### src/rtl/alu_rs.sv
// ALU reservation station. It holds dispatched instructions, wakes their operands from the
// ALU and LS result buses, and issues the lowest-index fully-ready slot to the ALU.
module alu_rs #(
    parameter int ENTRIES  = 8,
    parameter int DATA_W   = 32,
    parameter int TAG_W    = 4,
    parameter int NAME_W   = 5,
    parameter int OP_W     = 6,
    parameter int TAG_FREE = 0
) (
    input  logic              clk,
    input  logic              rst,
    input  logic              disp_en,
    input  logic [OP_W-1:0]   disp_op,
    input  logic [DATA_W-1:0] disp_data_o,
    input  logic [TAG_W-1:0]  disp_tag_o,
    input  logic [DATA_W-1:0] disp_data_t,
    input  logic [TAG_W-1:0]  disp_tag_t,
    input  logic [NAME_W-1:0] disp_dest_name,
    input  logic [TAG_W-1:0]  disp_dest_tag,
    output logic              rs_full,
    input  logic              alu_wrt_en,
    input  logic [TAG_W-1:0]  alu_wrt_tag,
    input  logic [DATA_W-1:0] alu_wrt_data,
    input  logic              ls_wrt_en,
    input  logic [TAG_W-1:0]  ls_wrt_tag,
    input  logic [DATA_W-1:0] ls_wrt_data,
    output logic              issue_valid,
    input  logic              issue_ready,
    output logic [OP_W-1:0]   issue_op,
    output logic [DATA_W-1:0] issue_src_o,
    output logic [DATA_W-1:0] issue_src_t,
    output logic [NAME_W-1:0] issue_dest_name,
    output logic [TAG_W-1:0]  issue_dest_tag
);
    localparam int IDX_W = $clog2(ENTRIES);
    localparam logic [TAG_W-1:0] FREE = TAG_W'(TAG_FREE);

    typedef struct packed {
        logic              valid;
        logic [OP_W-1:0]   op;
        logic [TAG_W-1:0]  tag_o;
        logic [DATA_W-1:0] data_o;
        logic [TAG_W-1:0]  tag_t;
        logic [DATA_W-1:0] data_t;
        logic [NAME_W-1:0] dname;
        logic [TAG_W-1:0]  dtag;
    } slot_t;

    slot_t              slot_q [ENTRIES];
    slot_t              slot_d [ENTRIES];
    logic [ENTRIES-1:0] vld;
    logic [ENTRIES-1:0] rdy;
    logic [IDX_W-1:0]   free_idx;
    logic [IDX_W-1:0]   sel_idx;

    // A free operand never matches, so a broadcast carrying TAG_FREE is ignored naturally.
    function automatic logic [TAG_W+DATA_W-1:0] snoop(input logic [TAG_W-1:0]  tag,
                                                       input logic [DATA_W-1:0] data);
        if (tag != FREE && alu_wrt_en && alu_wrt_tag == tag) return {FREE, alu_wrt_data};
        if (tag != FREE && ls_wrt_en && ls_wrt_tag == tag)   return {FREE, ls_wrt_data};
        return {tag, data};
    endfunction

    always_comb begin
        for (int i = 0; i < ENTRIES; i++) begin
            vld[i] = slot_q[i].valid;
            rdy[i] = slot_q[i].valid && slot_q[i].tag_o == FREE && slot_q[i].tag_t == FREE;
        end
    end

    assign rs_full = &vld;

    // Descending scan leaves the lowest matching index in each encoder.
    always_comb begin
        free_idx    = '0;
        sel_idx     = '0;
        issue_valid = 1'b0;
        for (int i = ENTRIES - 1; i >= 0; i--) begin
            if (!vld[i]) free_idx = IDX_W'(i);
            if (rdy[i]) begin
                sel_idx     = IDX_W'(i);
                issue_valid = 1'b1;
            end
        end
    end

    always_comb begin
        issue_op        = '0;
        issue_src_o     = '0;
        issue_src_t     = '0;
        issue_dest_name = '0;
        issue_dest_tag  = '0;
        if (issue_valid) begin
            issue_op        = slot_q[sel_idx].op;
            issue_src_o     = slot_q[sel_idx].data_o;
            issue_src_t     = slot_q[sel_idx].data_t;
            issue_dest_name = slot_q[sel_idx].dname;
            issue_dest_tag  = slot_q[sel_idx].dtag;
        end
    end

    always_comb begin
        for (int i = 0; i < ENTRIES; i++) begin
            slot_d[i] = slot_q[i];
            if (slot_q[i].valid) begin
                {slot_d[i].tag_o, slot_d[i].data_o} = snoop(slot_q[i].tag_o, slot_q[i].data_o);
                {slot_d[i].tag_t, slot_d[i].data_t} = snoop(slot_q[i].tag_t, slot_q[i].data_t);
            end
        end
        if (issue_valid && issue_ready) slot_d[sel_idx].valid = 1'b0;
        // The issued slot is still valid this cycle, so it can never be the free slot.
        if (disp_en && !rs_full) begin
            slot_d[free_idx].valid = 1'b1;
            slot_d[free_idx].op    = disp_op;
            slot_d[free_idx].dname = disp_dest_name;
            slot_d[free_idx].dtag  = disp_dest_tag;
            {slot_d[free_idx].tag_o, slot_d[free_idx].data_o} = snoop(disp_tag_o, disp_data_o);
            {slot_d[free_idx].tag_t, slot_d[free_idx].data_t} = snoop(disp_tag_t, disp_data_t);
        end
    end

    always_ff @(posedge clk or negedge rst) begin
        if (!rst) begin
            for (int i = 0; i < ENTRIES; i++) slot_q[i] <= '0;
        end else begin
            for (int i = 0; i < ENTRIES; i++) slot_q[i] <= slot_d[i];
        end
    end

    a_no_disp_when_full: assert property (@(posedge clk) disable iff (!rst) !(disp_en && rs_full))
        else $error("alu_rs: dispatch while full");

endmodule

### config.mk
export PLATFORM = ihp-sg13g2
export DESIGN_NAME = alu_rs
export DESIGN_NICKNAME = d
export VERILOG_FILES = /design/src/rtl/alu_rs.sv
export SDC_FILE = /design/constraint.sdc
export NUM_CORES = 2
export LEC_CHECK = 0
export BUFFER_PORTS_ARGS = -buffer_cell sg13g2_buf_2
export CAP_MARGIN = 20
export CORE_MARGIN = 30
export CORE_UTILIZATION = 40
export DETAILED_ROUTE_END_ITERATION = 12
export PLACE_DENSITY = 0.67
export SLEW_MARGIN = 30
export SYNTH_ARGS = -nofsm -noshare
export SYNTH_HDL_FRONTEND = slang
export SYNTH_SLANG_ARGS = --single-unit
### constraint.sdc
create_clock -name clk -period 2.11 [get_ports clk]
set_input_delay 0.5275 -clock clk [delete_from_list [all_inputs] [get_ports clk]]
set_output_delay 0.5275 -clock clk [all_outputs]
set_load 0.01 [all_outputs]
Yosys cells after proc, flatten, opt, wreduce, memory -nomap -nowiden
Index checks and enable logic that the tools add are counted.

operators by class
  eq/ne operators = 36
  mux-type cells = 233
  order comparisons = 4
  bitwise operators = 2
  reduce and logical (&&, ||, !) cells = 128

operator list
  operator                                                               number
  704-bit bitwise mux                                                    9
  36-bit 2-to-1 mux                                                      74
  88-bit demux with 3-bit select                                         9
  704-bit 2-to-1 mux                                                     2
  72-bit 2-to-1 mux                                                      8
  88-bit binary-select mux with 3-bit select                             1
  87-bit 2-to-1 mux                                                      3
  88-bit 2-to-1 mux                                                      2
  4-bit equality test                                                    36
  1-bit 2-to-1 mux                                                       98
  1-bit logical AND                                                      92
  81-bit 2-to-1 mux                                                      1
  77-bit 2-to-1 mux                                                      1
  4-bit nonzero test                                                     18
  4-bit zero test                                                        16
  32-bit 2-to-1 mux                                                      2
  3-bit 2-to-1 mux                                                       16
  45-bit 2-to-1 mux                                                      1
  41-bit 2-to-1 mux                                                      1
  9-bit 2-to-1 mux                                                       1
  4-bit greater-or-equal comparator (second input constant)              2
  4-bit by 1-bit < comparator with 1-bit output (second input constant)  2
  4-bit 2-to-1 mux                                                       2
  3-bit NOT with 4-bit output                                            2
  other kinds (4)                                                        4

word-level totals
  bits of input ports = 165
  register bits after elaboration = 704
  logic and storage cells = 467
  output and inout port bits = 81

Longest topological paths before layout
  depth in word-level cells = 27
  depth in mapped cells = 13

Worst setup path after synthesis
Ideal clock, no wire load.

  path kind = flip-flop to output port
  start = register, netlist name slot_q[393]
  end = output port issue_src_o[10]
  path slack = 0.177 ns
  data arrival time = 1.405 ns
  path buffers = 4
  data required time = 1.582 ns
  cell stages (with the launch flop) = 12
  cells stage by stage = dfrbpq_1 > buf_8 > nor4_2 > nand4_1 > and4_1 > and2_1 > buf_8 > buf_16 > buf_16 > a221oi_1 > mux2_1 > nand3_1

between the ends
  cells in the longest elaborated chain, start to end = 11
  elaborated cells on any way between the ends = 15
  classes of those cells = mux: 12; bitwise: 1; reduce/logical: 2

RTL lines
  item                                               line  RTL
  4-bit zero test *                                  68    rdy[i] = slot_q[i].valid && slot_q[i].tag_o == FREE && slot_q[i].tag_t == FREE;
  1-bit logical AND *                                68
  3-bit 2-to-1 mux (4 in series)                     81    if (rdy[i]) begin
  3-bit NOT with 4-bit output (implied by the code)  96    issue_src_o = slot_q[sel_idx].data_o;
  88-bit binary-select mux with 3-bit select         96
  87-bit 2-to-1 mux (2 in series)                    --
  32-bit 2-to-1 mux *                                94    if (issue_valid) begin
  end: declaration                                   31    output logic [DATA_W-1:0] issue_src_o,

Every way passes the cells marked *; elsewhere a longest branch is shown, timed or not. The select of a mux whose other input is x is not followed.

Worst setup path after layout
  start = register, netlist name slot_q[255]
  end = output port issue_src_t[27]

between the ends
  cells in the longest elaborated chain, start to end = 14
  elaborated cells on any way between the ends = 20
  classes of those cells = mux: 16; bitwise: 1; reduce/logical: 3

RTL lines
  item                                               line  RTL
  4-bit zero test *                                  68
  1-bit logical AND * (2 in series)                  68
  3-bit 2-to-1 mux (6 in series)                     81
  3-bit NOT with 4-bit output (implied by the code)  97    issue_src_t = slot_q[sel_idx].data_t;
  88-bit binary-select mux with 3-bit select         97
  87-bit 2-to-1 mux (2 in series)                    --
  32-bit 2-to-1 mux *                                94
  end: declaration                                   32    output logic [DATA_W-1:0] issue_src_t,

Marked as above.

==> summary.md <==
| Metric | Value |
|---|---|
| Status | `complete, but fails checks` |
| Failing checks | `max-fanout violations, negative setup slack` |
| CTS tree | `done` |
| Die H | `517 microns` |
| RD Place Congestion | `0.583` |
| Fin nets | `6644` |
| Overflow after GRT | `0` |
| Max-fanout violation count | `1` |
| Static Leakage | `7450 nW` |
| Design area | `101000 sq um` |
| Regs by FF count | `slot_q x704` |
| Seq cells post-synth | `704` |
| Vias per Instance | `7.57` |
| VDD IR max | `0.0163 V` |
| Clock root buffer | `buf_16` |
| Max reg flops | `704` |
| WL Metal4 | `29900 microns` |
| Clock buffer depth | `3` |
| Seq/Total Area, Yosys | `41.2%` |
| Slew headroom | `83.9%` |
| Worst Max-Slew Pin Slew | `403 ps` |
| RSZ-0062 raised after global routing | `true` |
| Post-Synthesis Cells | `5545` |
| Tap Count | `0` |
| Clk Latency, worst-skew pair | `360 ps` |
| CP Class | `reg2out` |
| HP Class | `reg2reg` |
| Crit start category | `flip-flop` |
| Routed len/inst | `43.6 microns` |
| CP arrival | `2140 ps` |
| Metal2 WL | `120000 microns` |
| DRC | `0` |
| First-pass GRT wire length | `393000 microns` |
| Routed Antenna Nets | `0` |
| Final Hold Fails | `0` |
| Fin crit period | `2660 ps` |
| Row cnt | `120` |
| Routed WL | `283000 microns` |
| Most frequent cells in the layout | `buf_1 (738), dfrbpq_1 (696), nand2_1 (652)` |
| Max cap viols | `0` |
| I/O pin count | `246` |
| Layout cell share with drive strength beyond 1 | `17.4%` |
| GRT Total Usage | `13.1%` |
| Vias in the first global route | `46.2k` |
| Reg clk slew, reported paths | `20 ps` |
| Syn Nets | `5710` |
| Worst Setup Slack post-DPL | `-408 ps` |
| Synth Area per Inst | `15.1 sq um` |
| Initial Util | `40.3%` |
| Initial DRC count | `4818` |
| Data required time of the worst path | `1580 ps` |
| H-tree depth | `4` |
| Vias | `49.1k` |
| Final max-slew violation count | `0` |
| Detail Route Metal3 WL | `130000 microns` |
| Crit share post-route | `126%` |
| Synth warn | `1` |
| Crit-path max FO | `8` |
| Pwr dens | `762 nW/um^2` |
| Total CTS buffers | `106` |
| Peak Freq | `375 MHz` |
| Initial antenna violation count | `1` |
| Most common cell after layout, fill and taps aside | `buf_1` |
| Top_reg_cell synth | `dfrbpq_1` |
| Area Overhead vs Synth | `20.8%` |
| Port bufs | `245` |
| Fillers | `11.8k` |
| Post-synth cell types | `36` |
| Pin count of the biggest net entering global routing | `17` |
| Crit end category | `output pin` |
| Hold WS | `315 ps` |
| Full die area | `268000 sq um` |
| Final setup vio count | `80` |
| DP HPWL | `225000 microns` |
| Reg with most FFs | `slot_q` |
| Total core area | `207000 sq um` |
| First-pass iteration count of the detailed router | `5` |
| Post-DP Area | `92700 sq um` |
| Mapped Area | `83600 sq um` |
| Die width | `517 microns` |
| Design Power | `0.0770 W` |
| Clock Sinks | `704` |
| PnR worst setup slack | `-554 ps` |
| Clock skew | `11.7 ps` |
-- cells in the mapped netlist (all sizes together), types with 108 or more instances --
cell type    n  area, sq um
buf        827         8140
dfrbpq     704        34500
nand2      704         5110
o21ai      595         5400
a22oi      560         6080
mux2       326         5910
nand3      280         2540
a21oi      231         2100
and2       173         1570
a21o       168         2130
inv        163          887
nand4      148         1610
nand2b     142         1290
a221oi     108         1570
-- logic make-up (layout without fill, tap and decap cells) --
logic type / Yosys count / in the layout / share of synthesized area [%]
AOI/OAI and AO/OA: 1662 / 1662 / 20.7
xor gates and xnor gates: 114 / 114 / 1.98
buffers and inverters: 990 / 1932 / 10.8
DFF: 704 / 704 / 41.2
muxes: 326 / 326 / 7.07
other: 0 / 1 / 0
and+or+nand+nor: 1749 / 1749 / 18.3
-- metrics by stage --
step	cells	TNS [ps]	utilization, %
after floorplan	5545	0	-
after global placement	6316	-22620	44.7
after global routing	6488	-58260	48.7
after detailed placement	6318	-36780	44.7
final	6488	-38910	48.7
after CTS	6466	-46040	48.1
-- final timing paths --
| kind | slack [ps] | startpoint | cells past startpoint | to |
|---|---|---|---|---|
| worst min-delay path | 310 | slot_q[610]$_DFFE_PN0P_ | 1 | slot_q[610]$_DFFE_PN0P_ |
| worst max-delay path | -550 | slot_q[255]$_DFF_PN0_ | 15 | issue_src_t[27] |
| worst max register to register | 60 | slot_q[527]$_DFF_PN0_ | 9 | slot_q[325]$_DFF_PN0_ |
| worst min register to register | 310 | slot_q[610]$_DFFE_PN0P_ | 1 | slot_q[610]$_DFFE_PN0P_ |
| max in group asynchronous | 940 | rst | 4 | slot_q[322]$_DFF_PN0_ |
| min in group asynchronous | 480 | rst | 1 | slot_q[243]$_DFF_PN0_ |
-- area by class of cell --
| class | count | area, sq um | share of cell area [%] |
|---|---|---|---|
| clock inverters | 2 | 10.9 | 0.0108 |
| repair buffers | 1653 | 20100 | 19.9 |
| inverters | 163 | 887 | 0.878 |
| clock buffers | 114 | 5170 | 5.12 |
| multi-input cells | 3851 | 40400 | 39.9 |
| flip-flops and latches | 704 | 34500 | 34.2 |
| diodes | 1 | 5.44 | 0.00539 |
-- per-layer routing --
metal / vias up / share of wire (%) / global-route usage (%)
Metal1: 22000 / - / -
Metal2: 23500 / 43 / 28.9
Metal3: 3470 / 46 / 22.1
Metal4: 176 / 11 / 1.94
Metal5: - / 0.94 / 0.261
-- what timing repair did --
item                       CTS  global route
hold buffers                 0             0
resized for setup          169           129
pin swaps                  102           108
setup buffers               38            32
setup endpoints to repair  154            81
-- where the power goes --
group | internal, W | switching [W] | total [W]
clock network | 0.00784 | 0.00434 | 0.0122
registers | 0.0267 | 0.00273 | 0.0294
logic | 0.0178 | 0.0175 | 0.0354
-- critical path, cell delays in order (launching register included) --
cell and delay [ps]:
dfrbpq_2 190, nor3_2 200, nand4_1 150, buf_2 120
buf_2 80, nand4_1 60, buf_1 90, nor4_2 50
buf_8 100, buf_16 90, buf_16 90, buf_8 90
nand2_1 40, nand4_1 170, and3_1 160, buf_8 80
Power figures use the tool's default switching activity.
